<file path="config.mk">
export PLATFORM = asap7
export DESIGN_NAME = interrupt_controller
export DESIGN_NICKNAME = d
export VERILOG_FILES = /design/src/rtl/interrupt_controller.sv
export SDC_FILE = /design/constraint.sdc
export NUM_CORES = 1
export LEC_CHECK = 0
export BUFFER_PORTS_ARGS = -buffer_cell BUFx4_ASAP7_75t_R
export CAP_MARGIN = 40
export CORE_AREA = 0.5 0.5 10.8 11
export CORNER = TC
export DETAILED_ROUTE_END_ITERATION = 8
export DIE_AREA = 0 0 11.3 11.5
export GPL_TIMING_DRIVEN = 0
export PLACE_DENSITY = 0.66
export SYNTH_ARGS = -nofsm -noshare
export SYNTH_HDL_FRONTEND = slang
export SYNTH_SLANG_ARGS = --single-unit
</file>
<file path="constraint.sdc">
# times in ps, capacitances in fF
create_clock -name clk -period 272 [get_ports clk]
set_clock_uncertainty 5 [all_clocks]
set_input_delay 0 -clock clk [delete_from_list [all_inputs] [get_ports clk]]
set_output_delay 0 -clock clk [all_outputs]
set_load 0.5 [all_outputs]
</file>
<file path="src/rtl/interrupt_controller.sv">
// External interrupt controller: synchronizes level-sensitive device lines, latches them
// through per-source gateways, and offers claim/complete servicing over a tiny register bus.
module interrupt_controller #(
  parameter int NUM_SOURCES = 8
) (
  input  logic                   clk,
  input  logic                   reset,
  input  logic [NUM_SOURCES-1:0] irq_sources,
  output logic                   meip,
  input  logic                   bus_valid,
  input  logic                   bus_write,
  input  logic [3:0]             bus_address,
  input  logic [31:0]            bus_write_data,
  output logic [31:0]            bus_read_data,
  output logic                   bus_ready
);

  localparam int N = NUM_SOURCES;

  localparam logic [1:0] REG_PENDING = 2'd0;
  localparam logic [1:0] REG_ENABLE  = 2'd1;
  localparam logic [1:0] REG_CLAIM   = 2'd2;

  logic [N-1:0] sync1_q;
  logic [N-1:0] sync2_q;
  logic [N-1:0] pending_q;
  logic [N-1:0] pending_d;
  logic [N-1:0] enable_q;
  logic [N-1:0] enable_d;
  logic [N-1:0] in_service_q;
  logic [N-1:0] in_service_d;
  logic         meip_q;
  logic         meip_d;
  logic         bus_ready_q;
  logic         bus_ready_d;
  logic [31:0]  bus_read_data_q;
  logic [31:0]  bus_read_data_d;

  logic         accept_s;
  logic [1:0]   reg_sel_s;
  logic [N-1:0] candidate_s;
  logic [4:0]   claim_id_s;
  logic [4:0]   complete_id_s;
  logic         unused_s;

  assign accept_s      = bus_valid && !bus_ready_q;
  assign reg_sel_s     = bus_address[3:2];
  assign candidate_s   = pending_q & enable_q;
  assign complete_id_s = bus_write_data[4:0];
  assign unused_s      = ^{bus_address[1:0], bus_write_data};

  // Lowest-index enabled pending source wins; scanning downward leaves the lowest one last.
  always_comb begin
    claim_id_s = 5'd0;
    for (int i = N - 1; i >= 0; i--) begin
      claim_id_s = candidate_s[i] ? 5'(i + 1) : claim_id_s;
    end
  end

  // Gateway, register-file access, claim/complete and interrupt output next state.
  always_comb begin
    enable_d        = enable_q;
    in_service_d    = in_service_q;
    bus_ready_d     = accept_s;
    bus_read_data_d = 32'd0;
    meip_d          = |(pending_q & enable_q);
    for (int i = 0; i < N; i++) begin
      pending_d[i] = pending_q[i] | (sync2_q[i] & ~in_service_q[i]);
    end

    if (accept_s && !bus_write) begin
      case (reg_sel_s)
        REG_PENDING: bus_read_data_d = 32'(pending_q);
        REG_ENABLE:  bus_read_data_d = 32'(enable_q);
        REG_CLAIM: begin
          bus_read_data_d = 32'(claim_id_s);
          // Claim is applied after the gateway so it wins on the same edge.
          for (int i = 0; i < N; i++) begin
            if (claim_id_s == 5'(i + 1)) begin
              pending_d[i]    = 1'b0;
              in_service_d[i] = 1'b1;
            end else begin
              in_service_d[i] = in_service_q[i];
            end
          end
        end
        default: bus_read_data_d = 32'd0;
      endcase
    end else if (accept_s && bus_write) begin
      case (reg_sel_s)
        REG_ENABLE: enable_d = bus_write_data[N-1:0];
        REG_CLAIM: begin
          for (int i = 0; i < N; i++) begin
            if (complete_id_s == 5'(i + 1)) begin
              in_service_d[i] = 1'b0;
            end else begin
              in_service_d[i] = in_service_q[i];
            end
          end
        end
        default: enable_d = enable_q;
      endcase
    end else begin
      bus_read_data_d = 32'd0;
    end
  end

  // State and output registers.
  always_ff @(posedge clk or posedge reset) begin
    if (reset) begin
      sync1_q         <= '0;
      sync2_q         <= '0;
      pending_q       <= '0;
      enable_q        <= '0;
      in_service_q    <= '0;
      meip_q          <= 1'b0;
      bus_ready_q     <= 1'b0;
      bus_read_data_q <= 32'd0;
    end else begin
      sync1_q         <= irq_sources;
      sync2_q         <= sync1_q;
      pending_q       <= pending_d;
      enable_q        <= enable_d;
      in_service_q    <= in_service_d;
      meip_q          <= meip_d;
      bus_ready_q     <= bus_ready_d;
      bus_read_data_q <= bus_read_data_d;
    end
  end

  assign meip          = meip_q;
  assign bus_ready     = bus_ready_q;
  assign bus_read_data = bus_read_data_q;

endmodule

</file>
## Word-level counts from Yosys, hierarchy flattened

Index checks and enable logic that the tools add are counted.
W data, S select, Z words.

- Register bits: 74
- Bits of input ports: 48
- Logic and storage cells: 132

- Equal/unequal tests: 26
- Multiplexer cells: 40
- Bitwise operators: 26
- Reduce and logical (&&, ||, !) cells: 25

Operators with widths:

| operator | number |
|---|---|
| $mux W8 | 6 |
| $mux W32 | 1 |
| $mux W4 | 8 |
| $reduce_and A4 Y1 | 8 |
| $mux W1 | 24 |
| $pmux W8 S3 | 1 |
| $eq A5 B3 Y1 const B | 4 |
| $reduce_bool A2 Y1 | 9 |
| $eq A4 B3 Y1 const B | 4 |
| $ne A2 B1 Y1 const B | 8 |
| $eq A5 B2 Y1 const B | 2 |
| $not A1 Y1 | 9 |
| $and A1 B1 Y1 | 8 |
| $and A8 B8 Y8 | 1 |
| $eq A4 B2 Y1 const B | 2 |
| $or A1 B1 Y1 | 8 |
| $reduce_or A8 Y1 | 1 |
| $eq A5 B1 Y1 const B | 1 |
| $eq A5 B4 Y1 const B | 1 |
| $eq A4 B1 Y1 const B | 1 |
| $eq A4 B4 Y1 const B | 1 |
| $logic_and A1 B1 Y1 | 3 |
| $reduce_and A3 Y1 | 1 |
| $eq A2 B1 Y1 const B | 1 |
| other kinds (3) | 4 |

## Logic depth before layout (Yosys ltp)

Gate-level depths: netlist (run 1).

- Word-level depth: 13
- Gate-level depth with buffers: 7
- Depth with buffers taken out: 6

## Worst setup path after synthesis (run 1)

OpenSTA, ideal clock, no wires.

- Path type: register -> register
- Start point: register pending_q[3]
- End point: register in_service_q[4]
- Data arrival time: 232.2 ps
- Data required time: 238.5 ps
- Slack: 6.3 ps
- Cell stages (with the launch flop): 6
- Path buffers: 0
- Path through: DFFASRHQNx1 OA22x2 OR5x1 OR3x1 AO21x1 AOI22x1

- Cells in the longest elaborated chain, start to end: 8

Ends and longest elaborated chain:

| what | line | RTL |
|---|---|---|
| from (decl) | 26 | `logic [N-1:0] pending_q;` |
| from (signal assigned) | 122 | `pending_q <= pending_d;` |
| $and A8 B8 Y8 | 48 | `assign candidate_s = pending_q & enable_q;` |
| $mux W4 (4 in series) | 56 | `claim_id_s = candidate_s[i] ? 5'(i + 1) : claim_id_s;` |
| $eq A4 B3 Y1 | 79 | `if (claim_id_s == 5'(i + 1)) begin` |
| $ne A2 B1 Y1 (no source line) | n/a |  |
| $reduce_and A4 Y1 (no source line) | n/a |  |
| to (signal assigned) | 124 | `in_service_q <= in_service_d;` |
| to (decl) | 30 | `logic [N-1:0] in_service_q;` |

No other way between the ends.
A chain may end at the register's enable or synchronous reset.

## Worst setup path in the final report (run 1)

- Start point: register enable_q[2]
- End point: register in_service_q[4]

- Cells in the longest elaborated chain, start to end: 7

Ends and longest elaborated chain:

| what | line | RTL |
|---|---|---|
| from (decl) | 28 | `logic [N-1:0] enable_q;` |
| from (signal assigned) | 123 | `enable_q <= enable_d;` |
| $and A8 B8 Y8 | 48 |  |
| $mux W4 (3 in series) | 56 |  |
| $eq A4 B3 Y1 | 79 |  |
| $ne A2 B1 Y1 (no source line) | n/a |  |
| $reduce_and A4 Y1 (no source line) | n/a |  |

No other way between the ends.

==> results.sh, run 1 <==
export IMPL_io_pins=82
export IMPL_slew_headroom=0.807
export IMPL_start_util=0.349
export IMPL_die_w_um=11.3
export IMPL_die_h_um=11.5
export IMPL_port_buffers=29
export IMPL_avgRoutedWirePerCell_um=1.41
export IMPL_diodes=0
export IMPL_final_util=0.499
export IMPL_drc_errors=0
export IMPL_cts_sinks=50
export IMPL_fin_ws_ps=-3.60
export IMPL_critPathTopFamily="simple AND/OR/NAND/NOR gates"
export IMPL_max_freq_mhz=3630
export IMPL_yosys_top_cells_count="DFFASRHQNx1 (50), INVx1 (43), BUFx2 (25), OA21x2 (19), NAND2x1 (17)"
export IMPL_cp_buffers_inverters=0
export IMPL_cts_tree="built"
export IMPL_drv_slew=0
export IMPL_core_rowCount=38
export IMPL_p_per_area_mw_per_mm2=10300
export IMPL_dpl_hpwl_um=515
export IMPL_gp_congestion=0.605
export IMPL_grt_usage=0.0732
export IMPL_drt_total_wl_um=745
export IMPL_synth_area_leaders="DFFASRHQNx1 (52%), OA21x2 (5.3%), INVx1 (5.1%), BUFx2 (5.0%), NAND2x1 (4.0%)"
export IMPL_syn_area_um2=36.7
export IMPL_num_nets_final=501
export IMPL_cts_clk_slew_worst_paths_ps=47
export IMPL_core_area_um2=105
export IMPL_period_share=1.01
export IMPL_synthArstFlopShare=1.00
export IMPL_fin_crit_ps=276
export IMPL_worstPathRequired_ps=305
export IMPL_cp_max_fo=5
export IMPL_synth_avg_cell_area_um2=0.142
export IMPL_ant_nets=0
export IMPL_critPathKind="reg -> reg"
export IMPL_cp_slowest_cell="DFFASRHQNx1"
export IMPL_cp_start_kind="register"
export IMPL_grt_overflow=0
export IMPL_drive_gt1_frac=0.435
export IMPL_vdd_drop_max_mv=3.18
export IMPL_ys_ff_latch=50
export IMPL_synth_distinct_cells=35
export IMPL_cts_htree_levels=2
export IMPL_insertion_delay_ps=58
export IMPL_synth_flop_cell="DFFASRHQNx1"
export IMPL_hold_path_class="in -> reg"
export IMPL_grt_pass1_wl_um=1220
export IMPL_leakagePower_nw=39.1
export IMPL_yosysSeqAreaShare=0.516
export IMPL_critPathCaptureType="register"
export IMPL_critical_path_max_stage_delay_ps=82
export IMPL_rsz0062_at_grt="true"
export IMPL_drtIter0Drc=66
export IMPL_hold_violations=0
export IMPL_grt_max_degree=33
export IMPL_worst_endpoint_arrival_ps=309
export IMPL_vias_per_cell=5.50
export IMPL_setup_violations=1
export IMPL_vias=2908
export IMPL_tightest_slew_ps=61.9
export IMPL_dieArea_um2=130
export IMPL_yosysTopAreaCellShare=0.516
export IMPL_ys_warn_count=1
export IMPL_synth_cells=258
export IMPL_syn2layout_area_growth_pct=43.1
export IMPL_clk_root_buffer_cell="BUFx2"
export IMPL_drt_pass1_iterations=4
export IMPL_drv_cap=0
export IMPL_grt_pass1_vias=2794
export IMPL_synth_top_cell_by_area="DFFASRHQNx1"
export IMPL_violations="negative setup slack"
export IMPL_cts_buffers=5
export IMPL_outcome="finished with violations"
export IMPL_yosys_cell_count_top_type="DFFASRHQNx1"
export IMPL_crit_chain="OAI22x1, OR5x1, OR3x1, AO21x1, AOI22x1"
export IMPL_whs_ps=3.97
export IMPL_cts_buffer_depth=2
export IMPL_fillCellCount=599
-- kinds of logic after synthesis --
group | after synthesis | share of synthesized area
DFF | 50 | 0.516
buffers and inverters | 75 | 0.119
AOI/OAI and AO/OA | 59 | 0.178
other | 2 | 0.00238
and+or+nand+nor | 72 | 0.184
-- layout make-up --
cell class              count  area (um^2)  area share
clock buffers               5        0.365     0.00694
well taps                  76         2.22      0.0422
plain buffers              29         2.26      0.0430
repair buffers            116         9.84       0.187
tie cells                  74         3.24      0.0616
clock inverters             2        0.175     0.00333
inverters                  46         2.13      0.0405
multi-input cells         131         13.4       0.254
flip-flops and latches     50         19.0       0.361
-- state kept, by name, summed over array words and instances (netlist names) --
register / count
in_service_q: 8
sync1_q: 8
pending_q: 8
bus_ready: 1
meip: 1
bus_read_data: 8
enable_q: 8
sync2_q: 8
-- final timing paths --
check,from,depth (start not counted),endpoint,slack (ps)
max in group asynchronous,reset,9,in_service_q[7],157
worst max register to register,enable_q[2],5,in_service_q[4],-4
worst max-delay path,enable_q[2],5,in_service_q[4],-4
worst min-delay path,irq_sources[0],5,sync1_q[0],4
worst min register to register,sync1_q[2],1,sync2_q[2],34
min in group asynchronous,reset,7,sync1_q[6],16
-- power breakdown --
| group | internal [W] | total (W) | switching, W |
|---|---|---|---|
| combinational | 0.000112 | 0.000208 | 0.0000961 |
| sequential | 0.000210 | 0.000238 | 0.0000278 |
| clock | 0.0000231 | 0.0000933 | 0.0000702 |
-- worst reg2reg max path: cells and delay by family (launching register included) --
kind | cells | stage delay, ps
flip-flops | 1 | 82
AND/OR/NAND/NOR | 2 | 97
AO/OA/AOI/OAI | 3 | 71
-- per-stage QoR --
stage          cell area [um^2]  power, W  setup TNS [ps]  cells  setup WS [ps]
3_3_place_gp               45.1  0.000405           -5.62    435          -5.62
3_5_place_dp               45.6  0.000409           -5.55    437          -5.55
2_1_floorplan              39.9  0.000377               0    330           6.31
6_report                   52.5  0.000539           -3.60    529          -3.60
4_1_cts                    52.3  0.000536           -1.17    526          -1.17
5_1_grt                    52.5  0.000558           -11.8    529          -9.45
-- layer usage --
metal,part of all wire,up-vias,GRT usage,wire (um)
M2,0.35,1558,0.156,262
M1,-,1142,-,-
M3,0.53,171,0.159,395
M7,0,-,0,0
M5,0.034,0,0.0203,25
M6,0,0,0,0
M4,0.082,37,0.0202,61
-- cells in the final DEF, fill, tap and decap left out, types with 11 or more instances in the layout --
cell | netlist | final
AO21x1 | 12 | 12
OA21x2 | 19 | 19
BUFx2 | 25 | 106
TIEHIx1 | 1 | 50
BUFx4 | 0 | 29
DFFASRHQNx1 | 50 | 50
TIELOx1 | 1 | 24
NAND2x1 | 17 | 17
BUFx3 | 2 | 11
INVx1 | 43 | 42
-- timing repair --
item / CTS / global route
endpoints found under the setup margin: 2 / 3
setup buffers: 8 / 1
gates resized for setup: 1 / 0
pin swaps: 1 / 6
hold buffers: 74 / 2
endpoints found under the hold margin: 81 / 1
Power figures use the tool's default switching activity.
==> inputs of run 2 (changes only) <==
--- a/config.mk
+++ b/config.mk
@@ -13,6 +13,7 @@
 export DIE_AREA = 0 0 11.3 11.5
 export GPL_TIMING_DRIVEN = 0
 export PLACE_DENSITY = 0.66
+export RECOVER_POWER = 25
 export SYNTH_ARGS = -nofsm -noshare
 export SYNTH_HDL_FRONTEND = slang
 export SYNTH_SLANG_ARGS = --single-unit
==> results.sh, run 2 (same netlist as run 1, synthesis figures left out) <==
export IMPL_reg2reg_slack_ps=-4
export IMPL_cts_buffer_depth=2
export IMPL_diodes=0
export IMPL_core_area_um2=105
export IMPL_clk_root_buffer_cell="BUFx2"
export IMPL_cts_buffers=5
export IMPL_hold_path_depth=5
export IMPL_cp_max_fo=5
export IMPL_fin_ws_ps=-3.60
export IMPL_die_w_um=11.3
export IMPL_finalSetupTns_ps=-3.60
export IMPL_grt_pass1_wl_um=1220
export IMPL_setup_violations=1
export IMPL_r2r_start="enable_q[2]"
export IMPL_cp_slowest_cell="DFFASRHQNx1"
export IMPL_dieArea_um2=130
export IMPL_critPathKind="reg -> reg"
export IMPL_cp_start_kind="register"
export IMPL_fin_crit_ps=276
export IMPL_drc_errors=0
export IMPL_grt_usage=0.0732
export IMPL_port_buffers=29
export IMPL_outcome="finished with violations"
export IMPL_r2r_end="in_service_q[4]"
export IMPL_final_util=0.497
export IMPL_leakagePower_nw=38.7
export IMPL_whs_ps=3.97
export IMPL_hp_start="irq_sources[0]"
export IMPL_start_util=0.349
export IMPL_core_rowCount=38
export IMPL_num_nets_final=501
export IMPL_critPathCaptureType="register"
export IMPL_vdd_drop_max_mv=3.17
export IMPL_critPathTopFamily="simple AND/OR/NAND/NOR gates"
export IMPL_mostFrequentLayoutCells="BUFx2 (107), DFFASRHQNx1 (50), TIEHIx1 (50), INVx1 (42), BUFx4 (29)"
export IMPL_crit_chain="OAI22x1, OR5x1, OR3x1, AO21x1, AOI22x1"
export IMPL_cts_sinks=50
export IMPL_grt_pass1_vias=2794
export IMPL_avgRoutedWirePerCell_um=1.41
export IMPL_dpl_hpwl_um=515
export IMPL_vias=2909
export IMPL_critical_path_max_stage_delay_ps=82
export IMPL_insertion_delay_ps=58
export IMPL_slew_headroom=0.560
export IMPL_violations="negative setup slack"
export IMPL_grt_max_degree=33
export IMPL_drtIter0Drc=66
export IMPL_tightest_slew_ps=141
export IMPL_drive_gt1_frac=0.435
export IMPL_drt_pass1_iterations=4
export IMPL_drt_total_wl_um=745
export IMPL_mostFrequentLayoutCell="BUFx2"
export IMPL_die_h_um=11.5
export IMPL_syn2layout_area_growth_pct=42.4
export IMPL_worst_endpoint_arrival_ps=309
export IMPL_cp_buffers_inverters=0
export IMPL_p_per_area_mw_per_mm2=10300
export IMPL_cts_clk_slew_worst_paths_ps=47
export IMPL_reg2regPathDepth=5
export IMPL_gp_congestion=0.605
export IMPL_fillCellCount=598
export IMPL_hold_violations=0
export IMPL_cp_depth=5
export IMPL_drv_slew=0
export IMPL_drv_cap=0
export IMPL_cts_tree="built"
export IMPL_cts_htree_levels=2
export IMPL_ant_nets=0
export IMPL_min_to="sync1_q[0]"
export IMPL_max_freq_mhz=3630
export IMPL_total_power_w=0.000538
export IMPL_vias_per_cell=5.50
export IMPL_worstPathRequired_ps=305
export IMPL_hold_path_class="in -> reg"
export IMPL_grt_overflow=0
export IMPL_io_pins=82
export IMPL_rsz0062_at_grt="true"
export IMPL_period_share=1.01
==> run 2: cell count changes in the layout (fill, tap and decap cells not counted) <==
cell	change
BUFx2	+1
BUFx16f	-1
==> run 2: final cells by class <==
type / instances / area (um^2) / share of cell area
Buffer: 29 / 2.26 / 0.0432
Clock buffer: 5 / 0.365 / 0.00697
Clock inverter: 2 / 0.175 / 0.00335
Inverter: 46 / 2.13 / 0.0407
Multi-Input combinational cell: 131 / 13.4 / 0.256
Sequential cell: 50 / 19.0 / 0.362
Tap cell: 76 / 2.22 / 0.0424
Tie cell: 74 / 3.24 / 0.0619
Timing Repair Buffer: 116 / 9.59 / 0.183
==> run 2: per-stage QoR <==
| stage | area (um^2) | worst slack, ps | instances |
|---|---|---|---|
| 5_1_grt | 52.3 | -9.45 | 529 |
| 3_5_place_dp | 45.6 | -5.55 | 437 |
| 3_3_place_gp | 45.1 | -5.62 | 435 |
| 6_report | 52.3 | -3.60 | 529 |
| 2_1_floorplan | 39.9 | 6.31 | 330 |
| 4_1_cts | 52.3 | -1.17 | 526 |
==> run 2: repair_timing <==
item | CTS | global route
pin swaps | 1 | 6
hold buffers | 74 | 2
resized for setup | 1 | 0
setup buffers | 8 | 1
hold endpoints to repair | 81 | 1
endpoints found under the setup margin | 2 | 3
==> run 2: worst max path at each step <==
stage / end / from / slack (ps)
final: in_service_q[4] / enable_q[2] / -4
after global routing: in_service_q[4] / enable_q[2] / -9
after global placement: in_service_q[4] / pending_q[3] / -6
after floorplan: in_service_q[4] / pending_q[3] / 6
after CTS: in_service_q[4] / enable_q[2] / -1
after detailed placement: in_service_q[4] / pending_q[3] / -6
==> run 2: per-layer routing <==
layer	share of wire	up-vias	routed length, um	global-route usage
M1	-	1142	-	-
M2	0.35	1559	262	0.156
M3	0.53	171	395	0.159
M4	0.082	37	61	0.0202
M5	0.034	0	25	0.0203
M6	0	0	0	0
M7	0	-	0	0
==> run 2: where the power goes <==
group          internal, W  total [W]  switching (W)  leakage [nW]
combinational     0.000111   0.000207      0.0000960          29.1
sequential        0.000210   0.000238      0.0000278          9.01
clock            0.0000231  0.0000933      0.0000702         0.546
==> run 2: worst reg2reg max path: stages, from the launching register on <==
cell         delay [ps]
DFFASRHQNx1          82
OAI22x1              29
OR5x1                60
OR3x1                37
AO21x1               26
AOI22x1              16
==> inputs of run 3 (changes only) <==
--- a/config.mk
+++ b/config.mk
@@ -12,7 +12,7 @@
 export DETAILED_ROUTE_END_ITERATION = 8
 export DIE_AREA = 0 0 11.3 11.5
 export GPL_TIMING_DRIVEN = 0
-export PLACE_DENSITY = 0.66
+export PLACE_DENSITY_LB_ADDON = 0.15
 export RECOVER_POWER = 25
 export SYNTH_ARGS = -nofsm -noshare
 export SYNTH_HDL_FRONTEND = slang
==> results.sh, run 3 (same netlist as run 1, synthesis figures left out) <==
export IMPL_leakagePower_nw=39.7
export IMPL_critPathTopFamily="simple AND/OR/NAND/NOR gates"
export IMPL_period_share=0.986
export IMPL_vias=2882
export IMPL_clockPowerShare=0.196
export IMPL_worstPathRequired_ps=310
export IMPL_setup_violations=0
export IMPL_cp_slowest_cell="DFFASRHQNx1"
export IMPL_cp_start_kind="register"
export IMPL_grt_usage=0.0741
export IMPL_fin_area_um2=53.1
export IMPL_p_int_w=0.000371
export IMPL_start_util=0.349
export IMPL_num_nets_final=510
export IMPL_drtIter0Drc=33
export IMPL_dp_slack_ps=-7.11
export IMPL_dpl_hpwl_um=526
export IMPL_drive_gt1_frac=0.445
export IMPL_core_area_um2=105
export IMPL_dp_cells=436
export IMPL_cts_htree_levels=2
export IMPL_grt_max_degree=29
export IMPL_worst_endpoint_arrival_ps=306
export IMPL_grt_pass1_wl_um=1220
export IMPL_p_seq_frac=0.414
export IMPL_mostFrequentLayoutCells="BUFx2 (111), DFFASRHQNx1 (50), TIEHIx1 (50), INVx1 (43), BUFx4 (29)"
export IMPL_mostFrequentLayoutCell="BUFx2"
export IMPL_dpl_cell_area_um2=45.4
export IMPL_insertion_delay_ps=58
export IMPL_grt_overflow=0
export IMPL_critical_path_max_stage_delay_ps=82
export IMPL_clk_root_buffer_cell="BUFx2"
export IMPL_ant_nets=0
export IMPL_slew_headroom=0.611
export IMPL_vias_per_cell=5.35
export IMPL_cts_tree="built"
export IMPL_max_freq_mhz=3730
export IMPL_hold_path_class="in -> reg"
export IMPL_io_pins=82
export IMPL_grt_pass1_vias=2630
export IMPL_dieArea_um2=130
export IMPL_tightest_slew_ps=124
export IMPL_hold_violations=0
export IMPL_critPathCaptureType="register"
export IMPL_syn2layout_area_growth_pct=44.5
export IMPL_drv_slew=0
export IMPL_cts_sinks=50
export IMPL_die_h_um=11.5
export IMPL_fin_ws_ps=3.82
export IMPL_avgRoutedWirePerCell_um=1.42
export IMPL_p_per_area_mw_per_mm2=10700
export IMPL_finalNonFillerCells=539
export IMPL_critPathKind="reg -> reg"
export IMPL_vdd_drop_max_mv=3.61
export IMPL_fin_crit_ps=268
export IMPL_drt_pass1_iterations=2
export IMPL_outcome="complete, no violations"
export IMPL_drv_cap=0
export IMPL_gp_congestion=0.590
export IMPL_cp_buffers_inverters=0
export IMPL_crit_chain="OA22x2, OR5x1, OR3x1, AO21x1, AOI22x1"
export IMPL_die_w_um=11.3
export IMPL_cp_max_fo=4
export IMPL_port_buffers=29
export IMPL_cts_buffers=5
export IMPL_diodes=0
export IMPL_core_rowCount=38
export IMPL_drc_errors=0
export IMPL_drt_total_wl_um=766
export IMPL_cts_clk_slew_worst_paths_ps=47
export IMPL_p_sw_frac=0.346
export IMPL_cts_buffer_depth=2
export IMPL_switching_power_w=0.000197
export IMPL_combPwrFrac=0.390
run 3: changes by cell type in the layout (fill, tap and decap cells not counted), sizes merged:
cell  delta
BUF     +11
INV      -1
run 3: path summary, 6_finish.rpt:
| path | cells past startpoint | slack (ps) | from | endpoint |
|---|---|---|---|---|
| max | 5 | 4 | enable_q[3] | in_service_q[4] |
| min | 5 | 2 | bus_address[2] | in_service_q[5] |
| max reg2reg | 5 | 4 | enable_q[3] | in_service_q[4] |
| min reg2reg | 1 | 35 | sync1_q[2] | sync2_q[2] |
| max in group asynchronous | 6 | 191 | reset | in_service_q[3] |
| min in group asynchronous | 6 | 25 | reset | sync1_q[6] |
run 3: final cells by class:
cell class	count	area (um^2)
Buffer	29	2.26
Clock buffer	7	0.642
Inverter	46	2.11
Timing Repair Buffer	125	10.2
Tie cell	74	3.24
Sequential cell	50	19.0
Clock inverter	1	0.102
Tap cell	76	2.22
Multi-Input combinational cell	131	13.4
Fill cell	614	52.2
run 3: tightest hold or removal path, delay by kind of cell:
family / cells / cell delay, ps
AO/OA/AOI/OAI: 1 / 9
buffers and inverters: 2 / 34
AND/OR/NAND/NOR: 2 / 44
run 3: stage by stage:
stage	TNS, ps	hold WS [ps]	power, W	util
5_1_grt	-0.162	-0.417	0.000591	0.504
3_3_place_gp	-7.19	7.46	0.000407	0.428
3_5_place_dp	-7.11	7.53	0.000409	0.431
6_report	0	1.66	0.000568	0.504
2_1_floorplan	0	-15.4	0.000377	-
4_1_cts	-1.35	1.06	0.000556	0.497
run 3: what timing repair did:
| action | in CTS | in global routing |
|---|---|---|
| setup endpoints to repair | 2 | 2 |
| resized for setup | 1 | 0 |
| pin swaps | 0 | 6 |
| hold endpoints to repair | 53 | 6 |
| setup buffers | 9 | 7 |
| hold buffers | 73 | 6 |
run 3: layer usage:
metal | vias up | routed length, um | global-route usage
M6 | 0 | 0 | 0
M5 | 0 | 23 | 0.0171
M2 | 1543 | 281 | 0.162
M7 | - | 0 | 0
M4 | 36 | 54 | 0.0177
M1 | 1161 | - | -
M3 | 142 | 407 | 0.163
run 3: power groups by stage:
stage               Combinational (W)  Sequential [W]  Clock, W
floorplan                    0.000133        0.000244         0
global placement             0.000158        0.000248         0
detailed placement           0.000161        0.000248         0
CTS                          0.000204        0.000238  0.000114
global route                 0.000232        0.000237  0.000122
finish                       0.000222        0.000235  0.000111
